==> config.mk <==
export PLATFORM = asap7
export DESIGN_NAME = rr_encoder_flat
export DESIGN_NICKNAME = d
export VERILOG_FILES = /design/src/rtl/rr_encoder_pkg.sv /design/src/rtl/rr_encoder_if.sv /design/src/rtl/rr_encoder_priority_encoder.sv /design/src/rtl/rr_encoder.sv /design/src/flat_wrapper.sv
export SDC_FILE = /design/constraint.sdc
export NUM_CORES = 1
export LEC_CHECK = 0
export ABC_AREA = 1
export BUFFER_PORTS_ARGS = -buffer_cell BUFx2_ASAP7_75t_R
export CORE_ASPECT_RATIO = 0.6
export CORE_MARGIN = 1
export CORE_UTILIZATION = 35
export CORNER = BC
export CTS_CLUSTER_SIZE = 30
export DETAILED_ROUTE_END_ITERATION = 10
export HOLD_SLACK_MARGIN = 6.0
export PLACE_DENSITY = 0.57
export SKIP_CTS_REPAIR_TIMING = 1
export SLEW_MARGIN = 15
export SYNTH_ARGS = -nofsm -noshare
export SYNTH_HDL_FRONTEND = slang
export SYNTH_HIERARCHICAL = 1
export SYNTH_MINIMUM_KEEP_SIZE = 0
export SYNTH_SLANG_ARGS = --single-unit
==> constraint.sdc <==
# times in ps, capacitances in fF
create_clock -name clk_i -period 1065 [get_ports clk_i]
set_clock_uncertainty 15 [all_clocks]
set_input_delay 106.5 -clock clk_i [delete_from_list [all_inputs] [get_ports clk_i]]
set_output_delay 106.5 -clock clk_i [all_outputs]
set_load 3 [all_outputs]
==> src/rtl/rr_encoder_pkg.sv <==
// Shared types and helpers for the round-robin encoder.
package rr_encoder_pkg;

  // Output slot occupancy; valid_o is a decode of this state.
  typedef enum logic {
    EMPTY = 1'b0,
    FULL  = 1'b1
  } state_t;

  // Widest supported index width; onehot() results are sized to cover it.
  localparam int unsigned MaxInputSize = 8;
  localparam int unsigned MaxReqWidth  = 1 << MaxInputSize;

  // One-hot vector with bit idx set; all-zero when idx falls outside width.
  function automatic logic [MaxReqWidth-1:0] onehot(input int unsigned idx,
                                                    input int unsigned width);
    logic [MaxReqWidth-1:0] one;
    one = MaxReqWidth'(1);
    if (idx < width) begin
      return one << idx;
    end
    return '0;
  endfunction

endpackage

==> src/rtl/rr_encoder_if.sv <==
// Request/grant bus between requesters, the encoder and the index consumer.
interface rr_encoder_if #(
  parameter int unsigned InputSize = 5
);

  logic [(1<<InputSize)-1:0] req_i;
  logic [InputSize-1:0]      index_o;
  logic                      valid_o;
  logic                      ready_i;
  logic [(1<<InputSize)-1:0] ack_o;

  // Requesters and index consumer side.
  modport master (
    output req_i,
    output ready_i,
    input  index_o,
    input  valid_o,
    input  ack_o
  );

  // Encoder side.
  modport slave (
    input  req_i,
    input  ready_i,
    output index_o,
    output valid_o,
    output ack_o
  );

endinterface

==> src/rtl/rr_encoder_priority_encoder.sv <==
// Combinational lowest-set-bit-first encoder.
module priority_encoder #(
  parameter int unsigned InputSize = 5
) (
  input  logic [(1<<InputSize)-1:0] data_i,
  output logic [InputSize-1:0]      data_o,
  output logic                      found_o
);

  localparam int unsigned Width = 1 << InputSize;

  // Scan upward; the first set bit wins and later bits are ignored.
  always_comb begin
    data_o  = '0;
    found_o = 1'b0;
    for (int unsigned i = 0; i < Width; i++) begin
      if (!found_o && data_i[i]) begin
        data_o  = InputSize'(i);
        found_o = 1'b1;
      end
    end
  end

endmodule

==> src/rtl/rr_encoder.sv <==
// Round-robin 2^n-to-n encoder with a registered valid/ready index slot
// and a one-cycle one-hot acknowledge back to the winning requester.
module rr_encoder
  import rr_encoder_pkg::*;
#(
  parameter int unsigned InputSize = 5
) (
  input  logic        clk_i,
  input  logic        rst_ni,
  rr_encoder_if.slave bus
);

  localparam int unsigned ReqWidth = 1 << InputSize;

  state_t                 state;
  logic [InputSize-1:0]   ptr;
  logic [InputSize-1:0]   index_q;
  logic [ReqWidth-1:0]    ack_q;

  logic                   cap;
  logic [ReqWidth-1:0]    eff;
  logic [2*ReqWidth-1:0]  eff_dbl;
  logic [ReqWidth-1:0]    eff_rot;
  logic [InputSize-1:0]   enc_idx;
  logic                   found;
  logic [InputSize-1:0]   winner;
  logic [MaxReqWidth-1:0] ack_full;
  logic [ReqWidth-1:0]    ack_next;

  // Capture whenever the slot is free or is being consumed this cycle.
  assign cap = (state == EMPTY) | ((state == FULL) & bus.ready_i);

  // The requester being acked cannot have dropped req yet, so mask it out.
  assign eff = bus.req_i & ~ack_q;

  // Rotate right by ptr so the encoder's bit 0 is the highest-priority line;
  // the doubled vector makes the wrap-around a plain shift.
  assign eff_dbl = {eff, eff} >> ptr;
  assign eff_rot = eff_dbl[ReqWidth-1:0];

  priority_encoder #(
    .InputSize (InputSize)
  ) u_prio (
    .data_i  (eff_rot),
    .data_o  (enc_idx),
    .found_o (found)
  );

  // Undo the rotation; InputSize-bit addition gives the mod 2^n wrap.
  assign winner   = enc_idx + ptr;
  assign ack_full = onehot(32'(winner), ReqWidth);
  assign ack_next = ack_full[ReqWidth-1:0];

  // Slot state, rotating pointer, held index and single-cycle ack pulse.
  always_ff @(posedge clk_i or negedge rst_ni) begin
    if (!rst_ni) begin
      state   <= EMPTY;
      ptr     <= '0;
      index_q <= '0;
      ack_q   <= '0;
    end else begin
      ack_q <= '0;
      if (cap) begin
        if (found) begin
          state   <= FULL;
          index_q <= winner;
          ack_q   <= ack_next;
          ptr     <= winner + InputSize'(1);
        end else begin
          state <= EMPTY;
        end
      end
    end
  end

  assign bus.index_o = index_q;
  assign bus.valid_o = (state == FULL);
  assign bus.ack_o   = ack_q;

endmodule

==> src/flat_wrapper.sv <==
// flat-port wrapper written by rule: the top's interface ports become plain ports
module rr_encoder_flat import rr_encoder_pkg::*;
#(
  parameter int unsigned InputSize = 5
)
  (clk_i, rst_ni, bus_req_i, bus_ready_i, bus_index_o, bus_valid_o, bus_ack_o);
  rr_encoder_if #(.InputSize(InputSize)) bus_i ();
  input  logic clk_i;
  input  logic rst_ni;
  input wire logic [$bits(bus_i.req_i)-1:0] bus_req_i;
  input wire logic [$bits(bus_i.ready_i)-1:0] bus_ready_i;
  output wire logic [$bits(bus_i.index_o)-1:0] bus_index_o;
  output wire logic [$bits(bus_i.valid_o)-1:0] bus_valid_o;
  output wire logic [$bits(bus_i.ack_o)-1:0] bus_ack_o;
  assign bus_i.req_i = bus_req_i;
  assign bus_i.ready_i = bus_ready_i;
  assign bus_index_o = bus_i.index_o;
  assign bus_valid_o = bus_i.valid_o;
  assign bus_ack_o = bus_i.ack_o;
  rr_encoder #(.InputSize(InputSize)) u_core (.clk_i(clk_i), .rst_ni(rst_ni), .bus(bus_i));
endmodule
==> asap7_excerpts/config.mk <==
# From asap7/config.mk (excerpt)
# The design's config.mk overrides what is set with ?=.
export DONT_USE_CELLS          = *x1p*_ASAP7* *xp*_ASAP7*
export DONT_USE_CELLS          += SDF* ICG*
export MIN_ROUTING_LAYER       ?= M2
export MIN_CLK_ROUTING_LAYER   ?= M4
export MAX_ROUTING_LAYER       ?= M7
==> asap7_excerpts/tech.lef <==
# From asap7/lef/asap7_tech_1x_201209.lef (excerpt)
LAYER M2
  TYPE ROUTING ;
  DIRECTION HORIZONTAL ;
  WIDTH 0.018 ;
  PITCH 0.045 0.036 ;
END M2
LAYER M3
  TYPE ROUTING ;
  DIRECTION VERTICAL ;
  PITCH 0.036 ;
  WIDTH 0.018 ;
END M3
LAYER M4
  TYPE ROUTING ;
  DIRECTION HORIZONTAL ;
  PITCH 0.048 ;
  WIDTH 0.024 ;
END M4
LAYER M5
  TYPE ROUTING ;
  DIRECTION VERTICAL ;
  PITCH 0.048 ;
  WIDTH 0.024 ;
END M5
LAYER M6
  TYPE ROUTING ;
  DIRECTION HORIZONTAL ;
  PITCH 0.064 ;
  WIDTH 0.032 ;
END M6
LAYER M7
  TYPE ROUTING ;
  DIRECTION VERTICAL ;
  PITCH 0.064 ;
  WIDTH 0.032 ;
  TYPE ROUTING ;
  DIRECTION VERTICAL ;
END M7
# From asap7/lef/asap7sc7p5t_28_R_1x_220121a.lef (excerpt)
SITE asap7sc7p5t
  CLASS CORE ;
  SIZE 0.054 BY 0.270 ;
END asap7sc7p5t
==> asap7_excerpts/setRC.tcl <==
# From asap7/setRC.tcl (excerpt)
# kohm/um and fF/um, for estimates until the routed wires are extracted.
set_layer_rc -layer M2 -resistance 4.62311E-02 -capacitance 1.84542E-01
set_layer_rc -layer M3 -resistance 3.63251E-02 -capacitance 1.53955E-01
set_layer_rc -layer M4 -resistance 2.03083E-02 -capacitance 1.89434E-01
set_layer_rc -layer M5 -resistance 1.93005E-02 -capacitance 1.71593E-01
set_layer_rc -layer M6 -resistance 1.18619E-02 -capacitance 1.76146E-01
set_layer_rc -layer M7 -resistance 1.25311E-02 -capacitance 1.47030E-01
set_wire_rc -signal -resistance 3.23151E-02 -capacitance 1.73323E-01
set_wire_rc -clock -resistance 5.13971E-02 -capacitance 1.44549E-01
==> asap7_excerpts/cells.lib <==
/* Parts of the Liberty data used for synthesis and timing (excerpt, values as in the source).
   Cells: for some kinds of gate, the type with the most total area after synthesis (run 1). It also
   covers part of the worst setup path after synthesis (run 1). Delay tables are given for some arcs
   of that path, cut to the rows and columns near its slews and loads. Where several tables fit an
   arc's edges, the slowest sets its delay; tables that set no delay on this path are left out. The
   other tables are samples, cut to their first index points. Units and nominal conditions, the same
   in each file, are given once. Other cells, attributes and tables are omitted. */
/* asap7/lib/NLDM/asap7sc7p5t_AO_RVT_FF_nldm_211120.lib.gz */
library (asap7sc7p5t_AO_RVT_FF_nldm_211120) {
  delay_model : table_lookup;
  capacitive_load_unit (1,ff);
  leakage_power_unit : "1pW";
  time_unit : "1ps";
  voltage_unit : "1V";
  nom_temperature : 0;
  nom_voltage : 0.77;
  operating_conditions (PVT_0P77V_0C) {
    process : 1;
    temperature : 0;
    voltage : 0.77;
  }
  lu_table_template (delay_template_7x7_x1) {
    variable_1 : input_net_transition;
    variable_2 : total_output_net_capacitance;
  }
  power_lut_template (power_template_7x7_x1) {
    variable_1 : input_transition_time;
    variable_2 : total_output_net_capacitance;
  }
  cell (AOI21x1_ASAP7_75t_R) {
    area : 0.11664;
    leakage_power () {
      value : 80.7926;
    }
    pin (Y) {
      direction : output;
      function : "(!A1 * !B) + (!A2 * !B)";
      timing () {
        related_pin : "A1";
        timing_sense : negative_unate;
        timing_type : combinational;
        cell_fall (delay_template_7x7_x1) {
          index_1 ("10, 20, 40");
          index_2 ("0.72, 1.44, 2.88");
          values ( \
            "7.69023, 9.24866, 12.1756", \
            "9.59539, 11.6772, 15.1407", \
            "11.9973, 14.7353, 19.315" \
          );
        }
      }
      internal_power () {
        related_pin : "B";
        when : "(!A1 * !A2)";
        rise_power (power_template_7x7_x1) {
          index_1 ("5, 10, 20");
          index_2 ("0.36, 0.72");
          values ( \
            "0.3248, 0.329582", \
            "0.319334, 0.321987", \
            "0.323579, 0.324528" \
          );
        }
      }
    }
    pin (A1) {
      direction : input;
      capacitance : 1.23979;
      rise_capacitance : 1.22328;
      fall_capacitance : 1.23979;
    }
    pin (A2) {
      direction : input;
      capacitance : 1.08977;
      rise_capacitance : 1.08884;
      fall_capacitance : 1.08977;
    }
    pin (B) {
      direction : input;
      capacitance : 1.24162;
      rise_capacitance : 1.24162;
      fall_capacitance : 1.23913;
    }
  }
}
/* asap7/lib/NLDM/asap7sc7p5t_INVBUF_RVT_FF_nldm_220122.lib.gz */
library (asap7sc7p5t_INVBUF_RVT_FF_nldm_211120) {
  lu_table_template (delay_template_7x7_x1) {
    variable_1 : input_net_transition;
    variable_2 : total_output_net_capacitance;
  }
  cell (BUFx2_ASAP7_75t_R) {
    area : 0.0729;
    pin (Y) {
      direction : output;
      function : "A";
      timing () {
        related_pin : "A";
        timing_sense : positive_unate;
        timing_type : combinational;
        cell_rise (delay_template_7x7_x1) {
          index_1 ("10, 20, 40, 80");
          index_2 ("2.88, 5.76, 11.52");
          values ( \
            "16.6819, 20.7855, 28.5441", \
            "19.4002, 23.4934, 31.2509", \
            "23.184, 27.2907, 35.1222", \
            "28.1015, 32.3042, 40.0777" \
          );
        }
      }
    }
    pin (A) {
      direction : input;
      capacitance : 0.577042;
      rise_capacitance : 0.577042;
      fall_capacitance : 0.576706;
    }
  }
  cell (INVx1_ASAP7_75t_R) {
    area : 0.04374;
    pin (Y) {
      direction : output;
      function : "!A";
      timing () {
        related_pin : "A";
        timing_sense : negative_unate;
        timing_type : combinational;
        cell_fall (delay_template_7x7_x1) {
          index_1 ("10, 20, 40, 80");
          index_2 ("2.88, 5.76, 11.52");
          values ( \
            "11.3697, 17.9746, 31.2557", \
            "14.3589, 21.2492, 34.4354", \
            "18.6943, 27.2499, 40.9069", \
            "24.021, 35.6269, 53.035" \
          );
        }
      }
    }
    pin (A) {
      direction : input;
      capacitance : 0.683716;
      rise_capacitance : 0.683678;
      fall_capacitance : 0.683716;
    }
  }
}
/* asap7/lib/NLDM/asap7sc7p5t_OA_RVT_FF_nldm_211120.lib.gz */
library (asap7sc7p5t_OA_RVT_FF_nldm_211120) {
  lu_table_template (delay_template_7x7_x1) {
    variable_1 : input_net_transition;
    variable_2 : total_output_net_capacitance;
  }
  cell (OAI21x1_ASAP7_75t_R) {
    area : 0.11664;
    leakage_power () {
      value : 91.5746;
    }
    pin (Y) {
      direction : output;
      function : "(!A1 * !A2) + (!B)";
      timing () {
        related_pin : "A1";
        timing_sense : negative_unate;
        timing_type : combinational;
        cell_fall (delay_template_7x7_x1) {
          index_1 ("10, 20");
          index_2 ("0.72, 1.44");
          values ( \
            "6.50992, 8.20331", \
            "7.56468, 9.48916" \
          );
        }
      }
    }
    pin (A1) {
      direction : input;
      capacitance : 1.23921;
      rise_capacitance : 1.23921;
      fall_capacitance : 1.22492;
    }
    pin (A2) {
      direction : input;
      capacitance : 1.07892;
      rise_capacitance : 1.07761;
      fall_capacitance : 1.07892;
    }
    pin (B) {
      direction : input;
      capacitance : 1.37889;
      rise_capacitance : 1.37827;
      fall_capacitance : 1.37889;
    }
  }
}
/* asap7/lib/NLDM/asap7sc7p5t_SIMPLE_RVT_FF_nldm_211120.lib.gz */
library (asap7sc7p5t_SIMPLE_RVT_FF_nldm_250407) {
  lu_table_template (delay_template_7x7) {
    variable_1 : input_net_transition;
    variable_2 : total_output_net_capacitance;
  }
  cell (FAx1_ASAP7_75t_R) {
    area : 0.20412;
    pin (CON) {
      direction : output;
      function : "(!A * !B) + (!A * !CI) + (!B * !CI)";
      timing () {
        related_pin : "B";
        timing_sense : negative_unate;
        timing_type : combinational;
        when : "(!A * CI)";
        cell_rise (delay_template_7x7) {
          index_1 ("10, 20");
          index_2 ("1.44, 2.88, 5.76");
          values ( \
            "20.2073, 27.7432, 42.5337", \
            "23.1567, 30.7468, 45.6211" \
          );
        }
      }
    }
    pin (SN) {
      direction : output;
      function : "(A * B * !CI) + (A * !B * CI) + (!A * B * CI) + (!A * !B * !CI)";
    }
    pin (A) {
      direction : input;
      capacitance : 2.04328;
      rise_capacitance : 2.04328;
      fall_capacitance : 2.0414;
    }
    pin (B) {
      direction : input;
      capacitance : 2.24198;
      rise_capacitance : 2.23871;
      fall_capacitance : 2.24198;
    }
    pin (CI) {
      direction : input;
      capacitance : 1.65129;
      rise_capacitance : 1.64904;
      fall_capacitance : 1.65129;
    }
  }
  cell (NAND2x2_ASAP7_75t_R) {
    area : 0.1458;
    pin (Y) {
      direction : output;
      function : "(!A) + (!B)";
      timing () {
        related_pin : "A";
        timing_sense : negative_unate;
        timing_type : combinational;
        cell_rise (delay_template_7x7) {
          index_1 ("10, 20, 40");
          index_2 ("1.44, 2.88, 5.76");
          values ( \
            "9.34862, 11.3785, 15.3199", \
            "12.2252, 14.6549, 18.7669", \
            "16.3774, 19.5022, 24.8643" \
          );
        }
      }
    }
    pin (A) {
      direction : input;
      capacitance : 2.09909;
      rise_capacitance : 2.09909;
      fall_capacitance : 2.03619;
    }
    pin (B) {
      direction : input;
      capacitance : 2.22176;
      rise_capacitance : 2.21795;
      fall_capacitance : 2.22176;
    }
  }
  cell (NOR2x1_ASAP7_75t_R) {
    area : 0.08748;
    cell_leakage_power : 45.8729;
    leakage_power () {
      value : 45.8729;
    }
    pin (Y) {
      direction : output;
      function : "(!A * !B)";
      timing () {
        related_pin : "B";
        timing_sense : negative_unate;
        timing_type : combinational;
        cell_rise (delay_template_7x7) {
          index_1 ("5, 10, 20");
          index_2 ("1.44, 2.88, 5.76");
          values ( \
            "7.93538, 11.7201, 19.1487", \
            "9.4301, 13.2457, 20.7021", \
            "11.9025, 16.3684, 23.8618" \
          );
        }
      }
    }
    pin (A) {
      direction : input;
      capacitance : 1.08944;
      rise_capacitance : 1.05275;
      fall_capacitance : 1.08944;
    }
    pin (B) {
      direction : input;
      capacitance : 1.10419;
      rise_capacitance : 1.10419;
      fall_capacitance : 1.10223;
    }
  }
}
/* asap7/lib/NLDM/asap7sc7p5t_SEQ_RVT_FF_nldm_220123.lib */
library (asap7sc7p5t_SEQ_RVT_FF_nldm_220123) {
  cell (DFFASRHQNx1_ASAP7_75t_R) {
    area : 0.37908;
    leakage_power () {
      value : 190.671;
    }
    pin (QN) {
      direction : output;
      function : "IQN";
    }
    pin (CLK) {
      direction : input;
      capacitance : 0.503152;
      rise_capacitance : 0.503152;
      fall_capacitance : 0.502958;
    }
    pin (D) {
      direction : input;
      capacitance : 0.623429;
      rise_capacitance : 0.623429;
      fall_capacitance : 0.620511;
    }
    pin (RESETN) {
      direction : input;
      capacitance : 0.802909;
      rise_capacitance : 0.802909;
      fall_capacitance : 0.800303;
    }
    pin (SETN) {
      direction : input;
      capacitance : 1.16446;
      rise_capacitance : 1.16211;
      fall_capacitance : 1.16446;
    }
    ff (IQN,IQNN) {
      clear : "!SETN";
      clocked_on : "CLK";
      next_state : "!D";
      preset : "!RESETN";
    }
  }
}
=== Word-level counts from Yosys, hierarchy flattened ===
Index checks and enable logic that the tools add are counted.

* Mux-type cells: 66
* Reductions and logical operators: 63
* Bitwise operators: 5
* Add/subtract/negate cells: 2
* Shift operators: 2

{| class="wikitable"
|+ Operators with widths
! cell !! number
|-
| $mux 5 || 30
|-
| $mux 32 || 2
|-
| $shr 64x5->32 || 1
|-
| $mux 1 || 34
|-
| $and 32x32->32 || 1
|-
| $not 32->32 || 1
|-
| $shl 1x5->32 const A || 1
|-
| $logic_and 1x1->1 || 31
|-
| $logic_not 1->1 || 31
|-
| $add 5x1->5 const B || 1
|-
| $add 5x5->5 || 1
|-
| $reduce_and 2->1 || 1
|-
| $and 1x1->1 || 1
|-
| $not 1->1 || 1
|-
| $or 1x1->1 || 1
|}

* Bits in registers: 43
* Input bits: 35

=== Logic depth before layout (Yosys ltp) ===
Gate-level depths: netlist (run 1).

* Depth in word-level cells: 101
* Gate-level depth with buffers: 31
* Mapped depth without buffers: 28

=== Cells and area by module ===
The synthesis (run 1) kept the hierarchy.

{| class="wikitable"
|+ By module, submodules not included
! module !! area each (um^2) !! times used !! cells each !! sequential area each (um^2)
|-
| rr_encoder || 72.652 || 1 || 589 || 16.300
|-
| priority_encoder || 11.066 || 1 || 111 || 0.000
|}

=== Worst setup path after synthesis (run 1) ===
No wires, ideal clock.

* Kind: input to register
* Start: input bus_req_i[16]
* End: register u_core.ptr[4]
* Required time: 1034.9 ps
* Cell stages on the path: 26
* Arrival: 553.4 ps
* Path slack: 481.5 ps
* Path through: AOI21x1 -> OAI21x1 -> AOI21x1 -> OAI21x1 -> AOI21x1 -> NOR2x1 -> NOR2x2 -> NAND2x2 -> NOR2x2 -> NAND3x2 -> NOR3x2 -> NAND3x2 -> NOR2x2 -> NAND3x2 -> NOR2x2 -> NAND3x2 -> NAND2x2 -> FAx1 -> FAx1 -> BUFx2 -> INVx1 -> NOR2x1 -> NAND2x1 -> AOI21x1 -> OAI21x1 -> NAND2x1

* Elaborated cells between the ends (all ways): 130

{| class="wikitable"
|+ RTL lines
! what !! line !! text
|-
| from (decl) || flat_wrapper.sv:10 || <nowiki>input wire logic [$bits(bus_i.req_i)-1:0] bus_req_i;</nowiki>
|-
| $and 32x32->32 (*) || rr_encoder.sv:34 || <nowiki>assign eff = bus.req_i & ~ack_q;</nowiki>
|-
| $shr 64x5->32 (*) || rr_encoder.sv:38 || <nowiki>assign eff_dbl = {eff, eff} >> ptr;</nowiki>
|-
| via u_core.eff_dbl[1] || rr_encoder.sv:22 || <nowiki>logic [2*ReqWidth-1:0] eff_dbl;</nowiki>
|-
| $logic_and 1x1->1 (*) || rr_encoder_priority_encoder.sv:17 || <nowiki>if (!found_o && data_i[i]) begin</nowiki>
|-
| $mux 1 (*) || rr_encoder_priority_encoder.sv:17 ||
|-
| $logic_not 1->1 || rr_encoder_priority_encoder.sv:17 ||
|-
| $logic_and 1x1->1 || rr_encoder_priority_encoder.sv:17 ||
|-
| $mux 1 || rr_encoder_priority_encoder.sv:17 ||
|-
| [... 83 more ...] || -- ||
|-
| $mux 1 || rr_encoder_priority_encoder.sv:17 ||
|-
| $logic_not 1->1 || rr_encoder_priority_encoder.sv:17 ||
|-
| $logic_and 1x1->1 || rr_encoder_priority_encoder.sv:17 ||
|-
| $mux 5 (*) || rr_encoder_priority_encoder.sv:17 ||
|-
| via u_core.enc_idx[1] || rr_encoder.sv:24 || <nowiki>logic [InputSize-1:0] enc_idx;</nowiki>
|-
| $add 5x5->5 (*) || rr_encoder.sv:50 || <nowiki>assign winner = enc_idx + ptr;</nowiki>
|-
| via u_core.winner[2] || rr_encoder.sv:26 || <nowiki>logic [InputSize-1:0] winner;</nowiki>
|-
| $add 5x1->5 (*) || rr_encoder.sv:68 || <nowiki>ptr <= winner + InputSize'(1);</nowiki>
|-
| to (signal assigned) || rr_encoder.sv:68 ||
|-
| to (decl) || rr_encoder.sv:16 || <nowiki>logic [InputSize-1:0] ptr;</nowiki>
|}

The timed path passes the listed nets; every way through them passes the cells marked *.
A chain may end at the register's enable or synchronous reset.

=== Worst setup path after layout (run 1) ===
* Start: register u_core.ptr[1]
* End: register u_core.ptr[3]

* Elaborated cells between the ends (all ways): 129

{| class="wikitable"
|+ RTL lines
! what !! line
|-
| $shr 64x5->32 (*) || rr_encoder.sv:38
|-
| via u_core.eff_dbl[6] || rr_encoder.sv:22
|-
| $logic_and 1x1->1 (*) || rr_encoder_priority_encoder.sv:17
|-
| $mux 1 || rr_encoder_priority_encoder.sv:17
|-
| $logic_not 1->1 || rr_encoder_priority_encoder.sv:17
|-
| $logic_and 1x1->1 || rr_encoder_priority_encoder.sv:17
|-
| $mux 1 || rr_encoder_priority_encoder.sv:17
|-
| $logic_not 1->1 || rr_encoder_priority_encoder.sv:17
|-
| [... 67 more ...] || --
|-
| $mux 1 || rr_encoder_priority_encoder.sv:17
|-
| $logic_not 1->1 || rr_encoder_priority_encoder.sv:17
|-
| $logic_and 1x1->1 || rr_encoder_priority_encoder.sv:17
|-
| $mux 5 (*) || rr_encoder_priority_encoder.sv:17
|-
| via u_core.enc_idx[1] || rr_encoder.sv:24
|-
| $add 5x5->5 (*) || rr_encoder.sv:50
|-
| via u_core.winner[2] || rr_encoder.sv:26
|-
| $add 5x1->5 (*) || rr_encoder.sv:68
|}

Marked as above.

=== Cells and area after synthesis (run 1), for the excerpt's cell types ===
{| class="wikitable"
|+ Cells by type
! library cell !! number !! area (um^2)
|-
| AOI21x1 || 204 || 23.795
|-
| DFFASRHQNx1 || 43 || 16.300
|-
| OAI21x1 || 136 || 15.863
|-
| NOR2x1 || 67 || 5.861
|-
| INVx1 || 77 || 3.368
|-
| BUFx2 || 13 || 0.948
|-
| NAND2x2 || 5 || 0.729
|-
| FAx1 || 2 || 0.408
|-
| other types (27) || 153 || 16.446
|-
| total || 700 || 83.718
|}

=== Cell delays on the worst setup path before layout (run 1) ===
No wires, ideal clock.

* Kind: input to register
* Input arrival: 106.5 ps

{| class="wikitable"
|+ Arcs
! library cell !! arc !! transitions !! input slew (ps) !! fanout !! load capacitance (fF) !! cell delay (ps)
|-
| AOI21x1 || A2->Y || rise->fall || 0.0 || 2 || 2.45 || 8.6
|-
| OAI21x1 || A1->Y || fall->rise || 20.2 || 2 || 2.45 || 16.8
|-
| AOI21x1 || A1->Y || rise->fall || 22.3 || 2 || 2.45 || 14.5
|-
| OAI21x1 || A1->Y || fall->rise || 18.7 || 2 || 2.45 || 16.3
|-
| AOI21x1 || A1->Y || rise->fall || 22.0 || 1 || 1.10 || 11.0
|-
| NOR2x1 || B->Y || fall->rise || 15.2 || 2 || 3.47 || 16.4
|-
| NOR2x2 || B->Y || rise->fall || 24.5 || 2 || 3.28 || 12.9
|-
| NAND2x2 || A->Y || fall->rise || 15.2 || 2 || 2.65 || 12.7
|-
| NOR2x2 || A->Y || rise->fall || 14.8 || 3 || 4.13 || 13.2
|-
| NAND3x2 || A->Y || fall->rise || 16.0 || 3 || 4.24 || 15.0
|-
| NOR3x2 || A->Y || rise->fall || 25.6 || 4 || 5.84 || 18.3
|-
| NAND3x2 || A->Y || fall->rise || 25.7 || 2 || 2.91 || 15.5
|-
| [... 3 more ...] || -- || -- || -- || -- || -- || --
|-
| NAND3x2 || A->Y || fall->rise || 21.7 || 4 || 9.18 || 23.8
|-
| NAND2x2 || A->Y || rise->fall || 38.9 || 2 || 3.16 || 11.6
|-
| FAx1 || B->CON || fall->rise || 14.3 || 4 || 4.32 || 36.4
|-
| FAx1 || CI->CON || rise->fall || 64.8 || 2 || 2.16 || 31.5
|-
| FAx1 || CON->SN || fall->rise || 41.5 || 1 || 0.58 || 16.0
|-
| BUFx2 || A->Y || rise->rise || 30.6 || 7 || 6.44 || 26.4
|-
| INVx1 || A->Y || rise->fall || 22.4 || 5 || 4.98 || 20.0
|-
| NOR2x1 || A->Y || fall->rise || 28.1 || 3 || 2.37 || 16.0
|-
| NAND2x1 || B->Y || rise->fall || 20.0 || 2 || 1.85 || 11.1
|-
| AOI21x1 || B->Y || fall->rise || 14.5 || 1 || 1.24 || 11.7
|-
| OAI21x1 || A1->Y || rise->fall || 14.5 || 1 || 1.08 || 7.9
|-
| NAND2x1 || B->Y || fall->rise || 14.4 || 1 || 0.62 || 8.5
|}

* Arrival: 553.4 ps
* Required time: 1034.9 ps
* Path slack: 481.5 ps

==> flow_metrics.tcl, run 1 <==
set metrics [dict create \
    grt_usage 0.0872 \
    synthArstFlopShare 1.00 \
    place.port_buffers 72 \
    route.vias.total 6776 \
    dieArea_um2 307 \
    syn_area_per_cell_um2 0.120 \
    synth_sequential_area_ratio 0.195 \
    finish.net_count 823 \
    layout-area-overhead-vs-synth_pct 8.45 \
    achievable-frequency_mhz 1200 \
    detailedPlace.worstSlack_ps 239 \
    average_routed_wire_per_standard_cell_um 2.55 \
    critical_path_required_ps 1080 \
    cap_viol_max_count 0 \
    crit_path_top_delay_cell "FAx1_ASAP7_75t_R" \
    path_class "flip-flop to flip-flop" \
    chipHeight_um 14.0 \
    numClockSinks 43 \
    vdd_drop_max_mv 3.29 \
    synth.top_cells.by_area "AOI21x1_ASAP7_75t_R (28%), DFFASRHQNx1_ASAP7_75t_R (19%), OAI21x1_ASAP7_75t_R (19%), NOR2x1_ASAP7_75t_R (7.0%), INVx1_ASAP7_75t_R (4.0%)" \
    antennaDiodeCount 0 \
    grt.overflow.total 0 \
    synthesized_cell_area_um2 83.7 \
    antenna_violating_nets_post_route 0 \
    ys_warn_count 34 \
    max-slew-margin-rel 0.255 \
    initial_utilization 0.354 \
    gp_congestion 0.609 \
    clock_buffer_count_from_cts 5 \
    p_leak_nw 43.3 \
    placedInstanceArea_um2 90.1 \
    clk_pin_slew_worst_paths_ps 19 \
    setup-tns-final_ps 0 \
    detailedRoute.firstPassIterationCount 4 \
    synth_top_area_share 0.284 \
    detail_route.vias_per_cell 7.75 \
    cts_tree "done" \
    ffs_latches_synth 43 \
    grt_max_degree 44 \
    postLayoutSetupSlackWorst_ps 232 \
    timing.critical_path.slowest_cell_delay_ps 131 \
    grt_pass1_wl_um 3320 \
    cell_taking_the_most_area_after_synthesis "AOI21x1_ASAP7_75t_R" \
    timing_worst_slew_pin_value_ps 238 \
    layout_cell_share_with_drive_strength_beyond_1 0.174 \
    clock_tree_root_driver_cell "BUFx4_ASAP7_75t_R" \
    final_design_area_no_fill_um2 90.8 \
    timing.critical_path.arrival_ps 848 \
    setup_viol 0 \
    setup.worst_path.end_class "flip-flop" \
    worst_hold_slack_ps 25.5 \
    power_per_cell_area_mw_per_mm2 10900 \
    drtIter0Drc 157 \
    clock_period_minus_worst_slack_ps 833 \
    dominantRegCellSynth "DFFASRHQNx1_ASAP7_75t_R" \
    num_io_pins 73 \
    grt_setup_unrepaired "no" \
    synthCells 700 \
    routed_wirelength_um 2230 \
    run_status "finished clean" \
    route.detailed.drc 0 \
    maxSlewViolCount 0 \
    die_width_um 22.0 \
    period_utilization_post_route 0.782 \
    hpwlAfterDp_um 1890 \
    synth_cell_types 35 \
    critical_path.startpoint_type "flip-flop" \
    htree_num_levels 2 \
    layout.cells.most_common_list "AOI21x1_ASAP7_75t_R (204), OAI21x1_ASAP7_75t_R (136), INVx1_ASAP7_75t_R (77), BUFx2_ASAP7_75t_R (73), NOR2x1_ASAP7_75t_R (67)" \
    insertion_delay_ps 43 \
    number_of_global_route_vias_before_repair 5855 \
    worst_hold_path_type "flip-flop to flip-flop" \
    hold_violations 0 \
    design.core.area_um2 237 \
    placementRows 44 \
    crit_path_max_fanout 34 \
    max-clock-path-buffers 2 \
    most_frequent_standard_cell_in_the_layout_excluding_fill_and_tap_cells "AOI21x1_ASAP7_75t_R" \
]
## area by class of cell
cell class | instances | area [um^2]
tap | 88 | 2.57
clock buffer | 6 | 0.583
timing repair buffer | 78 | 5.77
sequential | 43 | 16.3
inverter | 82 | 3.72
multi-input combinational | 533 | 59.9
clock inverter | 1 | 0.0729
fill | 1227 | 146
tie | 43 | 1.88
## through the flow
stage,util,power [mW],instances
after floorplan,-,0.834,742
after global placement,0.381,0.952,867
after detailed placement,0.381,0.951,867
after CTS,0.384,0.985,874
after global routing,0.384,1.03,874
final,0.384,0.993,874
## worst max-delay path, delay by kind of cell (launching register included)
kind                       cells  cell delay, ps
buffers and inverters          3             184
and+or+nand+nor               14             249
DFF                            1              41
AOI/OAI and AO/OA              6             119
adders and majority gates      2             170
## path summary, 6_finish.rpt
kind / start / to / slack (ps) / depth (start not counted)
min in group asynchronous: rst_ni / u_core/bus.index_o[4]$_DFFE_PN0P_ / 66 / 1
max in group asynchronous: rst_ni / u_core/bus.ack_o[11]$_DFF_PN0_ / 925 / 1
min: u_core/bus.index_o[0]$_DFFE_PN0P_ / u_core/bus.index_o[0]$_DFFE_PN0P_ / 26 / 1
max reg2reg: u_core/ptr[1]$_DFFE_PN0P_ / u_core/ptr[3]$_DFFE_PN0P_ / 232 / 25
max: u_core/ptr[1]$_DFFE_PN0P_ / u_core/ptr[3]$_DFFE_PN0P_ / 232 / 25
min reg2reg: u_core/bus.index_o[0]$_DFFE_PN0P_ / u_core/bus.index_o[0]$_DFFE_PN0P_ / 26 / 1
## logic make-up after synthesis
family / after synthesis / synth area share
flops: 43 / 0.195
other cells: 1 / 0.000522
simple gates: 150 / 0.182
compound gates: 373 / 0.513
buf+inv: 123 / 0.0893
xor+xnor: 8 / 0.0155
fa+ha+maj: 2 / 0.00488
## layer usage
metal,up-vias,wire [um],share of wire,global-route usage
M1,2509,-,-,-
M2,3793,1020,0.46,0.253
M3,427,881,0.39,0.138
M4,47,297,0.13,0.0273
M5,0,33,0.015,0.00686
M6,0,0,0,0
M7,-,0,0,0
## sequential cells by signal, summed over array words and instances (netlist names)
name,count
u_core/bus.index_o,5
u_core/ptr,5
u_core/bus.ack_o,32
u_core/bus.valid_o,1
## synthesized netlist by cell type, types with 3 or more instances
cell type and n:
BUFx4f_ASAP7_75t_R 3, BUFx3_ASAP7_75t_R 12, XNOR2x2_ASAP7_75t_R 4, BUFx4_ASAP7_75t_R 11, AND3x1_ASAP7_75t_R 26, DFFASRHQNx1_ASAP7_75t_R 43, AND2x2_ASAP7_75t_R 5, AO21x1_ASAP7_75t_R 19
OA21x2_ASAP7_75t_R 10, INVx1_ASAP7_75t_R 77, OAI21x1_ASAP7_75t_R 136, NAND2x1_ASAP7_75t_R 23, NAND2x2_ASAP7_75t_R 5, NAND3x2_ASAP7_75t_R 5, NOR2x2_ASAP7_75t_R 8, OR2x2_ASAP7_75t_R 5
AOI21x1_ASAP7_75t_R 204, NOR2x1_ASAP7_75t_R 67, XOR2x2_ASAP7_75t_R 3, BUFx2_ASAP7_75t_R 13
## power breakdown
group          leakage, nW  switching [mW]  internal, mW  total, mW
clock                0.473          0.0205        0.0130     0.0335
combinational         38.3           0.597         0.275      0.872
sequential            4.49          0.0165        0.0716     0.0881
No activity file was read; power rests on OpenSTA's default activity.
==> inputs of run 2 (changes only) <==
- clock period: 1065 -> 836 ps (I/O delays scaled with it)
==> flow_metrics.tcl, run 2 (synthesis gave the netlist of run 1 again) <==
set metrics [dict create \
    run_status "finished clean" \
    route.vias.total 6761 \
    place.port_buffers 72 \
    filler_cell_count 1226 \
    drtIter0Drc 188 \
    clock_period_minus_worst_slack_ps 706 \
    layout-area-overhead-vs-synth_pct 8.92 \
    antennaDiodeCount 0 \
    most_frequent_standard_cell_in_the_layout_excluding_fill_and_tap_cells "AOI21x1_ASAP7_75t_R" \
    vdd_drop_max_mv 4.64 \
    crit_path_max_fanout 34 \
    setup.worst_path.end_class "flip-flop" \
    hpwlAfterDp_um 1890 \
    grt_max_degree 44 \
    htree_num_levels 2 \
    multiInputGateArea_um2 59.9 \
    final_util 0.385 \
    p_leak_nw 43.7 \
    worst_hold_path_type "flip-flop to flip-flop" \
    period_utilization_post_route 0.845 \
    num_io_pins 73 \
    grt.overflow.total 0 \
    max-slew-margin-rel 0.392 \
    timing_worst_slew_pin_value_ps 195 \
    hold_violations 0 \
    setup-tns-final_ps 0 \
    timing.critical_path.arrival_ps 722 \
    finish.net_count 824 \
    detail_route.vias_per_cell 7.72 \
    min_path_cells 1 \
    die_width_um 22.0 \
    placementRows 44 \
    routed_wirelength_um 2220 \
    max-clock-path-buffers 2 \
    design.core.area_um2 237 \
    layout.cells.most_common_list "AOI21x1_ASAP7_75t_R (204), OAI21x1_ASAP7_75t_R (136), INVx1_ASAP7_75t_R (77), BUFx2_ASAP7_75t_R (73), NOR2x1_ASAP7_75t_R (67)" \
    layout_cell_share_with_drive_strength_beyond_1 0.176 \
    clock_buffer_count_from_cts 5 \
    gp_congestion 0.619 \
    dieArea_um2 307 \
    largest_register_ffs 32 \
    clk_pin_slew_worst_paths_ps 19 \
    clock_tree_root_driver_cell "BUFx4_ASAP7_75t_R" \
    final_design_area_no_fill_um2 91.2 \
    insertion_delay_ps 44 \
    initial_utilization 0.354 \
    worst_hold_slack_ps 25.7 \
    cap_viol_max_count 0 \
    chipHeight_um 14.0 \
    average_routed_wire_per_standard_cell_um 2.53 \
    antenna_violating_nets_post_route 0 \
    achievable-frequency_mhz 1420 \
    critical_path.startpoint_type "flip-flop" \
    route.detailed.drc 0 \
    critical_path_required_ps 852 \
    placedInstanceArea_um2 90.3 \
    worst-r2r-cell-count 26 \
    cts_tree "done" \
    setup_viol 0 \
    path_class "flip-flop to flip-flop" \
    detailedRoute.firstPassIterationCount 4 \
    grt_pass1_wl_um 3310 \
    grt_usage 0.0871 \
    numClockSinks 43 \
    number_of_global_route_vias_before_repair 5747 \
    grt_setup_unrepaired "no" \
    power_per_cell_area_mw_per_mm2 13900 \
    seqCellArea_um2 16.3 \
    maxSlewViolCount 0 \
]
==> run 2: routing by layer <==
layer / track usage / wire (um) / vias to the layer above
M5: 0.00592 / 32 / 0
M6: 0 / 0 / 0
M3: 0.134 / 854 / 434
M1: - / - / 2514
M2: 0.251 / 1020 / 3764
M4: 0.0364 / 310 / 49
M7: 0 / 0 / -
==> run 2: through the flow <==
stage          worst slack (ps)  power (mW)  instances
2_1_floorplan               265        1.06        742
3_3_place_gp                151        1.21        868
3_5_place_dp                147        1.21        868
4_1_cts                     143        1.26        876
5_1_grt                     102        1.32        876
6_report                    130        1.27        876
==> run 2: worst paths after layout <==
path	startpoint	slack (ps)	endpoint
max	u_core/ptr[0]$_DFFE_PN0P_	130	u_core/bus.ack_o[13]$_DFF_PN0_
min	u_core/bus.valid_o$_DFFE_PN0P_	26	u_core/bus.valid_o$_DFFE_PN0P_
max reg2reg	u_core/ptr[0]$_DFFE_PN0P_	130	u_core/bus.ack_o[13]$_DFF_PN0_
min reg2reg	u_core/bus.valid_o$_DFFE_PN0P_	26	u_core/bus.valid_o$_DFFE_PN0P_
max in group asynchronous	rst_ni	718	u_core/bus.ack_o[10]$_DFF_PN0_
min in group asynchronous	rst_ni	42	u_core/bus.index_o[4]$_DFFE_PN0P_
==> run 2: cell type report <==
type | instances | share of cell area
Clock inverter | 1 | 0.000959
Clock buffer | 7 | 0.00895
Tie cell | 43 | 0.0206
Multi-Input combinational cell | 533 | 0.657
Tap cell | 88 | 0.0281
Inverter | 82 | 0.0408
Timing Repair Buffer | 79 | 0.0649
Sequential cell | 43 | 0.179
==> run 2: worst max-delay path, stage by stage, from the launching register on <==
cell and delay, ps:
DFFASRHQNx1_ASAP7_75t_R 85, INVx4_ASAP7_75t_R 54, AOI21x1_ASAP7_75t_R 23, OAI21x1_ASAP7_75t_R 18, AOI21x1_ASAP7_75t_R 20, OAI21x1_ASAP7_75t_R 24, AOI21x1_ASAP7_75t_R 13, NOR2x1_ASAP7_75t_R 19
NOR2x2_ASAP7_75t_R 16, NAND2x2_ASAP7_75t_R 14, NOR2x2_ASAP7_75t_R 13, NAND3x2_ASAP7_75t_R 16, NOR3x2_ASAP7_75t_R 19, NAND3x2_ASAP7_75t_R 17, NOR2x2_ASAP7_75t_R 16, NAND3x2_ASAP7_75t_R 22
NOR2x2_ASAP7_75t_R 19, NAND3x2_ASAP7_75t_R 25, NAND2x2_ASAP7_75t_R 12, FAx1_ASAP7_75t_R 38, INVx1_ASAP7_75t_R 19, AO21x1_ASAP7_75t_R 22, AOI21x1_ASAP7_75t_R 17, NAND2x1_ASAP7_75t_R 17
AOI21x1_ASAP7_75t_R 37, INVx1_ASAP7_75t_R 32, NOR2x1_ASAP7_75t_R 14
==> run 2: power by group <==
part,total (mW),switching (mW),internal (mW)
combinational,1.10,0.753,0.346
sequential,0.119,0.0283,0.0912
clock,0.0519,0.0272,0.0247
